**config.mk**
```make
export PLATFORM = ihp-sg13g2
export DESIGN_NAME = fcims_payment_divider
export DESIGN_NICKNAME = d
export VERILOG_FILES = /design/src/rtl/fcims_pkg.sv /design/src/rtl/fcims_serial_div.sv /design/src/rtl/fcims_payment_divider.sv
export SDC_FILE = /design/constraint.sdc
export NUM_CORES = 1
export LEC_CHECK = 0
export BUFFER_PORTS_ARGS = -buffer_cell sg13g2_buf_2
export CAP_MARGIN = 5
export CORE_UTILIZATION = 40
export DETAILED_ROUTE_END_ITERATION = 8
export PLACE_DENSITY_LB_ADDON = 0.05
export SLEW_MARGIN = 20
export SYNTH_ARGS = -nofsm -noshare
export SYNTH_HDL_FRONTEND = slang
export SYNTH_HIERARCHICAL = 1
export SYNTH_SLANG_ARGS = --single-unit
```
**constraint.sdc**
```tcl
create_clock -name clk -period 6.5 [get_ports clk]
set_clock_uncertainty 0.15 [all_clocks]
set_input_delay 0.65 -clock clk [delete_from_list [all_inputs] [get_ports clk]]
set_output_delay 0.65 -clock clk [all_outputs]
set_load 0.02 [all_outputs]
```
**src/rtl/fcims_pkg.sv**
```systemverilog
// Shared definitions for the FCIMS payment divider: default widths,
// response status codes and the controller state encoding.
// No logic lives here; the RTL modules import it.
package fcims_pkg;

   // Default datapath widths
   localparam int AMT_W   = 8;
   localparam int PRICE_W = 4;
   localparam int CT_W    = 4;

   // Response status codes
   typedef enum logic [1:0] {
      ST_OK         = 2'd0,
      ST_LIMITED    = 2'd1,
      ST_UNDERPAID  = 2'd2,
      ST_ZERO_PRICE = 2'd3
   } status_e;

   // Controller states
   typedef enum logic [1:0] {
      S_IDLE  = 2'd0,
      S_DIV   = 2'd1,
      S_CLAMP = 2'd2,
      S_RESP  = 2'd3
   } state_e;

endpackage

```
**src/rtl/fcims_serial_div.sv**
```systemverilog
// Restoring serial divider: one quotient bit per cycle, MSB first.
// Latency: loads on start, then AMT_W iteration cycles; done marks the last one.
// Backpressure: none; start is ignored while busy.
module fcims_serial_div #(
   parameter int AMT_W   = fcims_pkg::AMT_W,
   parameter int PRICE_W = fcims_pkg::PRICE_W
) (
   input  logic               clk,
   input  logic               rst,
   input  logic               start,
   input  logic [AMT_W-1:0]   dividend,
   input  logic [PRICE_W-1:0] divisor,
   output logic               busy,
   output logic               done,
   output logic [AMT_W-1:0]   quotient,
   output logic [PRICE_W:0]   remainder
);
   import fcims_pkg::*;

   localparam logic [3:0] LAST_IT = 4'(AMT_W - 1);

   logic               busy_q, busy_d;
   logic [3:0]         cnt_q, cnt_d;
   logic [AMT_W-1:0]   quo_q, quo_d;
   logic [PRICE_W:0]   rem_q, rem_d;
   logic [PRICE_W-1:0] dvs_q, dvs_d;
   logic [PRICE_W:0]   trial;

   // The quotient register doubles as the dividend shifter: its MSB feeds the
   // partial remainder and each new quotient bit enters at the LSB.
   always_comb begin
      busy_d = busy_q;
      cnt_d  = cnt_q;
      quo_d  = quo_q;
      rem_d  = rem_q;
      dvs_d  = dvs_q;
      trial  = {rem_q[PRICE_W-1:0], quo_q[AMT_W-1]};
      if (start && !busy_q) begin
         busy_d = 1'b1;
         cnt_d  = 4'd0;
         quo_d  = dividend;
         rem_d  = '0;
         dvs_d  = divisor;
      end else if (busy_q) begin
         if (trial >= {1'b0, dvs_q}) begin
            rem_d = trial - {1'b0, dvs_q};
            quo_d = {quo_q[AMT_W-2:0], 1'b1};
         end else begin
            rem_d = trial;
            quo_d = {quo_q[AMT_W-2:0], 1'b0};
         end
         cnt_d = cnt_q + 4'd1;
         if (cnt_q == LAST_IT) begin
            busy_d = 1'b0;
         end
      end
   end

   // Divider state registers
   always_ff @(posedge clk) begin
      if (rst) begin
         busy_q <= 1'b0;
         cnt_q  <= 4'd0;
         quo_q  <= '0;
         rem_q  <= '0;
         dvs_q  <= '0;
      end else begin
         busy_q <= busy_d;
         cnt_q  <= cnt_d;
         quo_q  <= quo_d;
         rem_q  <= rem_d;
         dvs_q  <= dvs_d;
      end
   end

   assign busy      = busy_q;
   assign done      = busy_q && (cnt_q == LAST_IT);
   assign quotient  = quo_q;
   assign remainder = rem_q;

endmodule

```
**src/rtl/fcims_payment_divider.sv**
```systemverilog
// Payment divider: amount / unit price -> cells dispensed (stock-clamped) and change.
// Latency: response AMT_W+2 cycles after accept, 1 cycle for a zero price.
// Backpressure: one request in flight; response held until resp_ready.
module fcims_payment_divider #(
   parameter int AMT_W   = fcims_pkg::AMT_W,
   parameter int PRICE_W = fcims_pkg::PRICE_W,
   parameter int CT_W    = fcims_pkg::CT_W
) (
   input  logic               clk,
   input  logic               rst,
   input  logic               req_valid,
   output logic               req_ready,
   input  logic [AMT_W-1:0]   amount,
   input  logic [PRICE_W-1:0] uprice,
   input  logic               restock_valid,
   input  logic [CT_W-1:0]    restock_qty,
   output logic               resp_valid,
   input  logic               resp_ready,
   output logic [CT_W-1:0]    ncel,
   output logic [AMT_W-1:0]   change,
   output logic [1:0]         status,
   output logic [CT_W-1:0]    stock
);
   import fcims_pkg::*;

   localparam logic [CT_W-1:0] CT_MAX = '1;

   state_e             state_q, state_d;
   logic [AMT_W-1:0]   amount_q, amount_d;
   logic [PRICE_W-1:0] price_q, price_d;
   logic [CT_W-1:0]    ncel_q, ncel_d;
   logic [AMT_W-1:0]   change_q, change_d;
   status_e            status_q, status_d;
   logic               resp_valid_q, resp_valid_d;
   logic [CT_W-1:0]    stock_q, stock_d;

   logic               div_start, div_busy, div_done;
   logic [AMT_W-1:0]   div_quot;
   logic [PRICE_W:0]   div_rem;

   logic [CT_W-1:0]    q_cap_c, ncel_c, deduct_c, add_c;
   logic [AMT_W-1:0]   change_c;
   status_e            status_c;
   logic [CT_W:0]      stock_sum_c;

   fcims_serial_div #(
      .AMT_W   (AMT_W),
      .PRICE_W (PRICE_W)
   ) u_div (
      .clk       (clk),
      .rst       (rst),
      .start     (div_start),
      .dividend  (amount),
      .divisor   (uprice),
      .busy      (div_busy),
      .done      (div_done),
      .quotient  (div_quot),
      .remainder (div_rem)
   );

   assign req_ready = (state_q == S_IDLE) && !div_busy;
   assign div_start = req_ready && req_valid && (uprice != '0);

   // Clamp the quotient to stock and count width; derive change and status.
   // When nothing was clamped the divider remainder already is the change.
   always_comb begin
      q_cap_c = (div_quot > AMT_W'(CT_MAX)) ? CT_MAX : div_quot[CT_W-1:0];
      ncel_c  = (q_cap_c < stock_q) ? q_cap_c : stock_q;
      if (AMT_W'(ncel_c) == div_quot) begin
         change_c = AMT_W'(div_rem);
      end else begin
         change_c = amount_q - (AMT_W'(ncel_c) * AMT_W'(price_q));
      end
      if (div_quot == '0) begin
         status_c = ST_UNDERPAID;
      end else if (AMT_W'(ncel_c) < div_quot) begin
         status_c = ST_LIMITED;
      end else begin
         status_c = ST_OK;
      end
   end

   // Stock: deduction only in CLAMP, restock any cycle, saturating at CT_MAX
   always_comb begin
      deduct_c    = (state_q == S_CLAMP) ? ncel_c : '0;
      add_c       = restock_valid ? restock_qty : '0;
      stock_sum_c = {1'b0, stock_q} - {1'b0, deduct_c} + {1'b0, add_c};
      stock_d     = (stock_sum_c > {1'b0, CT_MAX}) ? CT_MAX : stock_sum_c[CT_W-1:0];
   end

   // Request/response sequencing and registered result outputs
   always_comb begin
      state_d      = state_q;
      amount_d     = amount_q;
      price_d      = price_q;
      ncel_d       = ncel_q;
      change_d     = change_q;
      status_d     = status_q;
      resp_valid_d = resp_valid_q;
      case (state_q)
         S_IDLE: begin
            if (req_valid && req_ready) begin
               amount_d = amount;
               price_d  = uprice;
               if (uprice == '0) begin
                  ncel_d       = '0;
                  change_d     = amount;
                  status_d     = ST_ZERO_PRICE;
                  resp_valid_d = 1'b1;
                  state_d      = S_RESP;
               end else begin
                  state_d = S_DIV;
               end
            end
         end
         S_DIV: begin
            if (div_done) begin
               state_d = S_CLAMP;
            end
         end
         S_CLAMP: begin
            ncel_d       = ncel_c;
            change_d     = change_c;
            status_d     = status_c;
            resp_valid_d = 1'b1;
            state_d      = S_RESP;
         end
         S_RESP: begin
            if (resp_ready) begin
               resp_valid_d = 1'b0;
               state_d      = S_IDLE;
            end
         end
         default: state_d = S_IDLE;
      endcase
   end

   // Controller, result and stock registers
   always_ff @(posedge clk) begin
      if (rst) begin
         state_q      <= S_IDLE;
         amount_q     <= '0;
         price_q      <= '0;
         ncel_q       <= '0;
         change_q     <= '0;
         status_q     <= ST_OK;
         resp_valid_q <= 1'b0;
         stock_q      <= '0;
      end else begin
         state_q      <= state_d;
         amount_q     <= amount_d;
         price_q      <= price_d;
         ncel_q       <= ncel_d;
         change_q     <= change_d;
         status_q     <= status_d;
         resp_valid_q <= resp_valid_d;
         stock_q      <= stock_d;
      end
   end

   assign resp_valid = resp_valid_q;
   assign ncel       = ncel_q;
   assign change     = change_q;
   assign status     = status_q;
   assign stock      = stock_q;

endmodule

```
# Yosys cells after proc, flatten, opt, wreduce, memory -nomap -nowiden
# Cells that the tools add are included.
[word_totals]
register_bits = 55
latch_bits = 0
mem_bits_rw = 0
romBits = 0
inputBits = 21
output_inout_bits = 20
elab_cells = 84
memories = 0
[classes]
n_addsub = 5
multipliers = 1
n_div = 0
order_cmp = 5
eq_ne = 9
shifts = 0
mux = 33
n_bitwise = 0
reduce_logical = 18
[op_table]
columns = ["cell", "count"]
rows = [
  ["$mux 8", 5],
  ["$mux 4", 7],
  ["$pmux 8 s2", 1],
  ["$mux 2", 7],
  ["$eq 4x8->1", 1],
  ["$gt 8x4->1 const B", 1],
  ["$logic_not 8->1", 1],
  ["$lt 4x8->1", 1],
  ["$mul 4x4->8", 1],
  ["$mux 1", 8],
  ["$pmux 2 s4", 1],
  ["$pmux 4 s2", 1],
  ["$sub 8x8->8", 1],
  ["$reduce_and 3->1", 2],
  ["$add 5x4->5", 1],
  ["$ge 5x4->1", 1],
  ["$gt 5x4->1 const B", 1],
  ["$logic_and 1x1->1", 5],
  ["$mux 5", 1],
  ["$sub 4x4->5", 1],
  ["$sub 5x4->5", 1],
  ["$add 4x1->4 const B", 1],
  ["$eq 2x2->1 const B", 2],
  ["$eq 4x3->1 const B", 1],
  ["15 further kinds", 18],
]

# Logic depth before layout (Yosys ltp)
# Gate-level depths: netlist of run 1.
[depth]
word_depth = 9
depth_mapped = 19
depth_no_buf = 15

# Cells and area by module
# Netlist of run 1, hierarchy kept.
[by_module_without_submodules]
columns = ["module", "instances", "cells_each", "area_per_inst_um2", "seq_area_each_um2"]
rows = [
  ["fcims_payment_divider", 1, 496, 5999.9, 1616.6],
  ["fcims_serial_div", 1, 148, 2291.6, 1077.8],
]

# Worst setup path before layout of run 1
# No wires, ideal clock.
[synth_path]
kind = "register to register"
from = "reg u_div.quo_q[7], in the netlist u_div/quotient[7]"
to = "reg change_q[6], in the netlist change[6]"
setup_time_ns = 0.138
t_arrival_ns = 2.433
required_time_ns = 6.212
slack_ns = 3.779
path_stages_with_launch = 19
n_path_buf = 3
period_less_slack_ns = 2.721
cell_sequence = "dfrbpq_1 -> or4_2 -> buf_8 -> nor3_1 -> o21ai_1 -> buf_8 -> nand4_1 -> and4_1 -> a221oi_1 -> and2_1 -> buf_8 -> o21ai_1 -> nand4_1 -> a21oi_2 -> and3_1 -> a221oi_1 -> nor3_1 -> mux2_1 -> a221oi_1"
[synth_between]
elab_chain_len = 8
elab_cells_between_ends = 9
classes_between = "add/sub: 1; mul: 1; order compare: 2; eq/ne: 1; mux: 4"
[synth_rtl]
columns = ["item", "line_no", "rtl"]
rows = [
  ["from (decl)", "fcims_serial_div.sv:24", "logic [AMT_W-1:0] quo_q, quo_d;"],
  ["from (signal assigned)", "fcims_serial_div.sv:70", "quo_q <= quo_d;"],
  ["$gt 8x4->1", "fcims_payment_divider.sv:67", "q_cap_c = (div_quot > AMT_W'(CT_MAX)) ? CT_MAX : div_quot[CT_W-1:0];"],
  ["$mux 4", "fcims_payment_divider.sv:67", ""],
  ["$lt 4x4->1", "fcims_payment_divider.sv:68", "ncel_c = (q_cap_c < stock_q) ? q_cap_c : stock_q;"],
  ["$mux 4", "fcims_payment_divider.sv:68", ""],
  ["$mul 4x4->8", "fcims_payment_divider.sv:72", "change_c = amount_q - (AMT_W'(ncel_c) * AMT_W'(price_q));"],
  ["$sub 8x8->8", "fcims_payment_divider.sv:72", ""],
  ["$mux 8 (*)", "fcims_payment_divider.sv:69", "if (AMT_W'(ncel_c) == div_quot) begin"],
  ["$pmux 8 s2 (*)", "fcims_payment_divider.sv:100", "case (state_q)"],
  ["to (signal assigned)", "fcims_payment_divider.sv:154", "change_q <= change_d;"],
  ["to (decl)", "fcims_payment_divider.sv:32", "logic [AMT_W-1:0] change_q, change_d;"],
]
# Every way passes the cells marked *; elsewhere a longest branch is shown, timed or not.
# A chain may end at the register's enable or synchronous reset.

# Worst setup path in the final report of run 1
# Ends and elaborated chain as after synthesis.

==> results of run 1 <==
cell type report:
| cell class | count | share of cell area, % |
|---|---|---|
| multi-input cells | 513 | 55.33 |
| tie cells | 55 | 4.403 |
| clock inverters | 1 | 0.06004 |
| clock buffers | 9 | 2.341 |
| repair buffers | 70 | 6.404 |
| flip-flops and latches | 55 | 29.72 |
| inverters | 29 | 1.741 |
critical path, stage by stage, from the launching register on:
cell,delay [ps]
sg13g2_dfrbpq_1,230
sg13g2_or4_2,340
sg13g2_a221oi_1,290
sg13g2_o21ai_1,290
sg13g2_a21oi_1,200
sg13g2_nand2b_1,120
sg13g2_a22oi_1,100
sg13g2_buf_1,160
sg13g2_o21ai_1,210
sg13g2_nand4_1,190
sg13g2_a21oi_2,110
sg13g2_and3_1,140
sg13g2_a221oi_1,90
sg13g2_nor3_1,150
sg13g2_mux2_1,190
sg13g2_a221oi_1,120
how the worst max path moves through the flow:
stage,from,end,slack [ps]
detailed placement,u_div/quotient[7]$_SDFFE_PP0P_,change[6]$_SDFFE_PP0P_,3320
global route,u_div/quotient[7]$_SDFFE_PP0P_,change[7]$_SDFFE_PP0P_,3030
global placement,u_div/quotient[7]$_SDFFE_PP0P_,change[6]$_SDFFE_PP0P_,3440
floorplan,u_div/quotient[7]$_SDFFE_PP0P_,change[6]$_SDFFE_PP0P_,3780
finish,u_div/quotient[7]$_SDFFE_PP0P_,change[6]$_SDFFE_PP0P_,3290
CTS,u_div/quotient[7]$_SDFFE_PP0P_,change[6]$_SDFFE_PP0P_,3300
cells by family after synthesis:
logic type	Yosys count
flip-flops	55
AO/OA/AOI/OAI	174
XOR/XNOR	34
other	2
AND/OR/NAND/NOR	291
buffers and inverters	74
multiplexers	14
power by group through the flow:
stage / logic (W) / clock network [W] / registers [W]
after detailed placement: 0.000347 / 0 / 0.000525
after global placement: 0.000343 / 0 / 0.000525
after CTS: 0.000349 / 0.000192 / 0.000520
after global routing: 0.000391 / 0.000204 / 0.000524
after floorplan: 0.000288 / 0 / 0.000518
final: 0.000351 / 0.000187 / 0.000520
Yosys cell counts, drive strengths merged, types with 14 or more instances:
cell type and number:
nand2 101, a21oi 80, nor2 62, dfrbpq 55
o21ai 52, buf 45, inv 29, nor3 27
xnor2 26, a221oi 23, nand3 19, nor2b 18
mux2 14, nand2b 14
state kept, by name (all words and copies together) (netlist names), 4 cells and up:
register         count
amount_q             8
u_div/cnt_q          4
u_div/dvs_q          4
ncel                 4
change               8
stock                4
price_q              4
u_div/remainder      5
u_div/quotient       8
stage by stage:
| step | hold slack [ps] | utilization [%] | std cells | instance area, sq um | total power (W) |
|---|---|---|---|---|---|
| 2_1_floorplan | 129.1 | - | 697 | 8676 | 0.0008059 |
| 3_3_place_gp | 131.0 | 44.08 | 722 | 8849 | 0.0008676 |
| 3_5_place_dp | 138.0 | 44.08 | 722 | 8849 | 0.0008722 |
| 4_1_cts | 148.5 | 45.17 | 732 | 9067 | 0.001062 |
| 5_1_grt | 163.4 | 45.17 | 732 | 9067 | 0.001119 |
| 6_report | 139.2 | 45.17 | 732 | 9067 | 0.001057 |
per-layer routing:
layer   vias up  GRT usage, %
Metal5        -             0
Metal3      112         11.63
Metal1     2392             -
Metal4        5        0.1829
Metal2     2113         20.51
==> results.txt, run 1 <==
- In the post-synthesis netlist, the biggest area contributors are sg13g2_dfrbpq_1 32%, sg13g2_nand2_1 8.8%, sg13g2_a21oi_1 8.2%, sg13g2_o21ai_1 5.7%, sg13g2_nor2_1 5.4%.
- For this design the static power due to leakage is 714.4 nW.
- Synthesis handed over a netlist of 644 instances.
- Worst hold-check path type: reg2reg
- Number of clock buffers inserted by TritonCTS: 9
- Multiplexer area fraction after synthesis: 3.064%
* Post-synthesis area per instance: 12.88 sq um
- Port buffer count: 40
* Fraction of layout instances using a drive strength above 1: 8.060%
* Final Net Count: 754
- The floorplan step set the die width to 179.0 um.
- Worst setup slack after placement: 3324 ps
- The worst path uses 49.37% of the clock period.
- Number of failing setup endpoints in the final timing report: 0
- Mapped Area: 8292 sq um
- Drt via density: 6.314
* Number of max-fanout violations in the final report: 0
* TritonCTS clock tree: built
* Data arrival time of the worst path: 3100 ps
* Amount of wire on Metal4 after detailed routing: 654 um
* Worst path setup slack after routing: 3291 ps
- In this run the most critical hold path is launched from resp_valid$_SDFFE_PP0P_.
- Routed wire length on Metal3: 7.566 mm
- Remaining DRCs: 0
- Fraction of the mapped netlist area in simple logic gates: 29.96%
* Proportion of power drawn by combinational gates: 33.2%
- Hold path depth: 2
- Ant. Diodes: 0
* Result of the run: completed
- The die covers 32030 sq um.
- Total area of multi-input combinational cells: 5017 sq um
* Wire length of the first global-routing pass: 28.92 mm
* Post-synthesis sequential area ratio: 32.50%
- STA puts the critical path data required time at 6390 ps.
* Ys flop type: sg13g2_dfrbpq_1
- Main combinational cell family by area after synthesis: simple AND/OR/NAND/NOR gates
- Post-synth top area share: 32.50%
- Final Slew Violations: 0
- Count of state elements after synthesis: 55
- Die height: 179.0 um
- The highest metal layer carrying signal wires in the routed design is Metal5.
* RSZ-0062 raised after global routing: no
* Boundary Pins: 41
* Worst Setup End Kind: flop
* Reg2Reg Setup Slack: 3290 ps
* Number of antenna violations at the first check in global routing: 0
- Startpoint class of the critical path: flop
* Total Routed Length: 18.37 mm
- Based on the critical path, the design can be clocked at up to 311.6 MHz.
- Worst-case reg-to-reg path depth: 15
- Number of unique standard cell types used by synthesis: 34
- Launch instance of the worst register-to-register path: u_div/quotient[7]$_SDFFE_PP0P_
- Entering global routing, the biggest net connects 9 pins.
- Clock Pin Slew Worst Setup and Hold Paths: 30 ps
- Avg WL per Cell: 25.09 um
* Sum Neg Setup Slack: 0 ps
- The worst setup path is of the reg2reg kind.
* Top cell type by total area after synthesis: sg13g2_dfrbpq_1
- Worst slew pin tran: 514.9 ps
- The internal power of the cells totals 0.0007264 W.
- In this run the power spent charging and discharging nets is 0.0003304 W.
- Via count of the first global-routing pass: 4497
* Reg power frac: 49.2%
- Row cnt: 37
- The clock net in this run drives a total of 55 sinks.
- Final weighted congestion in routability-driven placement: 0.4946
- Fill cells in the final layout number 1278.
* Reported max-cap violation count: 0
* Final hold violation count: 0
- Reg-to-reg endpoint: change[6]$_SDFFE_PP0P_
- Synth Warn #: 4
- Max FO, Critical Path: 8
- Global routing used 7.841% of the available tracks.
- Share of total power consumed by net switching: 31.24%
* Power density cells: 116.6 nW/um^2
* Starting DRC count in detailed routing: 221
- In the final layout, flip-flops and latches occupy 2694 sq um.
* Starting density of the core: 41.31%
- Post-CTS repair changed the size of 0 cells.
- The first detailed-routing pass ran for 5 iterations.
* Wire length the detailed router placed on Metal2: 10.10 mm
- Once the clock tree was built, the setup fixing pass inserted 0 buffers.
* H-tree depth reported by CTS: 3
- No sink is reached through more buffers than the 2 on the longest clock path.
- Leaving out fill and tap cells, the most frequent cell in the layout is sg13g2_nand2_1.
* Worst Hold Endpoint: resp_valid$_SDFFE_PP0P_
* Overflow left after global routing: 0
- Root Buffer: sg13g2_buf_8
* Leading cell types in the layout, fill and taps excluded: 100 x sg13g2_nand2_1, 75 x sg13g2_a21oi_1, 62 x sg13g2_nor2_1, 55 x sg13g2_dfrbpq_1, 55 x sg13g2_tiehi
- HPWL after detailed placement: 14.94 mm
- VDD sags by at most 1.116 mV.
* Fraction of power consumed by the clock network: 17.6%
- Detailed routing inserted a total of 4622 vias.
- The worst pin sits at a relative slew slack of 79.47%.
- Number of antenna-violating nets in the routed design: 0
* Xor and xnor fraction of the mapped netlist area: 5.952%
- Minimum period implied by the final worst setup slack: 3209 ps
* Number of buffers added to fix hold violations after cts: 0
- The later pin in the worst-skew pair is clocked with a latency of 180 ps.
- The synthesized netlist devotes 21.53% of its cell area to compound gates.
- Core area: 20070 sq um
- Compared with the post-synthesis result, the final layout area differs by 9.344%.
* Tapcells: 0
(Power assumes the default switching activity.)
==> run 2, diff against run 1 <==
- clock period: 6.5 -> 2.94 ns (I/O delays scaled with it)
==> results.txt, run 2 (synthesis gave the netlist of run 1 again) <==
* Via count of the first global-routing pass: 4805
* Leak pwr: 670.3 nW
- The detail route stage leaves a number of antenna-violating nets equal to 0.
- The largest individual stage delay along the critical path comes from the cell sg13g2_or4_2.
- VDD sags by at most 3.334 mV.
* Wire length the detailed router placed on Metal2: 10.41 mm
- The cell that appears most often on the critical path is sg13g2_a221oi_1.
- Sinks on Clock Net: 55
- Startpoint class of the critical path: flop
* Core area: 20070 sq um
- The completed layout was analyzed and its total power is 0.002475 W.
- Global routing used 8.151% of the available tracks.
- HPWL after detailed placement: 15.43 mm
* RSZ-0062 raised after global routing: yes
* DR pass1 iterations: 4
- Worst slew pin tran: 352.6 ps
- The largest single stage delay on the critical path is 290 ps.
* Result of the run: completed
- Total Routed Length: 19.57 mm
- Starting DRC count in detailed routing: 317
- From synthesis to final layout, the design area changed by 17.90%.
- In this run the horizontal extent of the chip is 179.0 um.
- Dividing the detail-routed via count by the number of cells gives 6.162.
- Worst hold-check path type: reg2reg
- The max-slew violation total from the final report came to 0.
- Avg WL per Cell: 24.13 um
- Fraction of layout instances using a drive strength above 1: 11.59%
* Sw power: 0.0007810 W
* Final hold violation count: 0
- In this run, the combinational gates consume 37.2% of the power.
- After detailed placement, the design holds a cell count of 756.
- Global routing finished with a remaining overflow of 0.
- The number of antenna violations at the first check in global routing is 0.
- The worst setup path is of the reg2reg kind.
- Required time reported for the critical path endpoint: 2830 ps
- Worst-Skew Late Latency: 180 ps
- Clock-pin slew was measured on the worst setup and hold paths at 30 ps.
- Routed wire length on Metal3: 8.417 mm
* Count of non-filler cells in the finished layout: 811
* Data arrival time of the worst path: 2810 ps
- The internal power of the cells totals 0.001694 W.
- With fillers left out, the area of the finished cells amounts to 9776 sq um.
- For this design the ratio of total power to cell area is 253.2 nW/um^2.
- Wire length of the first global-routing pass: 30.18 mm
- The detailed router used layers up to and including Metal4.
* Root Buffer: sg13g2_buf_8
- Worst path setup slack after routing: 21.25 ps
* Worst Setup End Kind: flop
* Tapcells: 0
- The clock passes through at most 2 buffers.
* Port buffer count: 40
- Net switching is 31.55% of the power.
- The clock network is responsible for 16.6% of the overall power.
- Amount of wire on Metal4 after detailed routing: 736 um
- Row generation in the floorplan step produced 37 rows.
- At the end of routability-driven placement, the weighted congestion stood at 0.4784.
- Worst relative slew slack: 85.94%
- Placed standard-cell area: 9105 sq um
- The number of max-fanout violations in the final report is 0.
- The worst path needs 2919 ps of the cycle, external delays included.
- Cells fill 48.70% of the core in the end.
- Max-cap violations in this run came to 0.
- Boundary Pins: 41
- The routed layout has 4997 vias.
* Die Footprint: 32030 sq um
- Leading cell types in the layout, fill and taps excluded: 98 x sg13g2_nand2_1, 98 x sg13g2_buf_1, 71 x sg13g2_a21oi_1, 62 x sg13g2_nor2_1, 55 x sg13g2_tiehi
- For this run, the top clock speed supported by timing is 342.6 MHz.
- H-tree depth reported by CTS: 3
* Reg power frac: 46.1%
* Family of cells with the greatest summed delay on the critical path: compound AO/OA/AOI/OAI gates
- In the final design database the tool counted 833 nets.
- TritonCTS built the clock tree.
* Die height: 179.0 um
- Number of buffers added to fix hold violations after cts: 0
- Maximum number of pins on one net before global-route repair: 9
* Starting density of the core: 41.31%
* Number of failing setup endpoints in the final timing report: 0
- In the routed design, unresolved DRC markers number 0.
* Number of clock buffers inserted by TritonCTS: 9
- Worst setup slack after placement: 0.6297 ps
- The critical path goes through or4_2, a221oi_1, buf_2, buf_2, o21ai_1, and4_1, a221oi_1, and2_2, nand2_1, a221oi_1, o21ai_1, buf_1, buf_1, a21oi_1, a221oi_1, nor3_1, mux2_1, a221oi_1.
* Max FO, Critical Path: 8
- Period Utilization, post-route: 99.28%
- Buffers plus inverters on the worst setup path: 4
- Ant. Diodes: 0
-- run 2: changes by cell type in the layout (fill, tap and decap cells not counted), sizes merged --
cell / delta
buf: +79
-- run 2: tightest hold or removal path, delay by kind of cell (launching register included) --
kind,cells,cell delay [ps]
compound gates,1,50
buf+inv,1,30
flops,1,170
-- run 2: metrics by stage --
| stage | setup TNS [ps] | hold WS [ps] |
|---|---|---|
| after global placement | 0 | 134.1 |
| after detailed placement | 0 | 140.1 |
| after floorplan | 0 | 129.1 |
| after global routing | -461.5 | 145.8 |
| after CTS | 0 | 135.1 |
| final | 0 | 139.3 |
-- run 2: final timing paths --
check	startpoint	to	slack [ps]	cells past startpoint
worst max register to register	u_div/quotient[7]$_SDFFE_PP0P_	change[6]$_SDFFE_PP0P_	20	18
worst min register to register	resp_valid$_SDFFE_PP0P_	resp_valid$_SDFFE_PP0P_	140	2
worst max-delay path	u_div/quotient[7]$_SDFFE_PP0P_	change[6]$_SDFFE_PP0P_	20	18
worst min-delay path	resp_valid$_SDFFE_PP0P_	resp_valid$_SDFFE_PP0P_	140	2
-- run 2: metal layers --
metal   vias to the layer above  GRT usage [%]
Metal5                        -              0
Metal4                        0        0.04221
Metal3                      157          12.64
Metal2                     2294          20.77
Metal1                     2546              -
-- run 2: power by group through the flow --
| stage | combinational, W | sequential (W) | clock, W |
|---|---|---|---|
| floorplan | 0.000637 | 0.00114 | 0 |
| global placement | 0.000817 | 0.00115 | 0 |
| detailed placement | 0.000823 | 0.00115 | 0 |
| CTS | 0.000828 | 0.00114 | 0.000427 |
| global route | 0.00102 | 0.00115 | 0.000450 |
| finish | 0.000921 | 0.00114 | 0.000412 |
-- run 2: cell type report --
cell class / count / area, sq um
Clock buffer: 9 / 212.3
Clock inverter: 1 / 5.443
Fill cell: 1269 / 10300
Inverter: 29 / 157.9
Multi-Input combinational cell: 513 / 5104
Sequential cell: 55 / 2707
Tie cell: 55 / 399.2
Timing Repair Buffer: 149 / 1190
-- run 2: timing repair --
item                                    4_1_cts  5_1_grt
setup buffers                                 0       45
gates resized for setup                       1       29
pin swaps                                     0       31
endpoints found under the setup margin        1        4
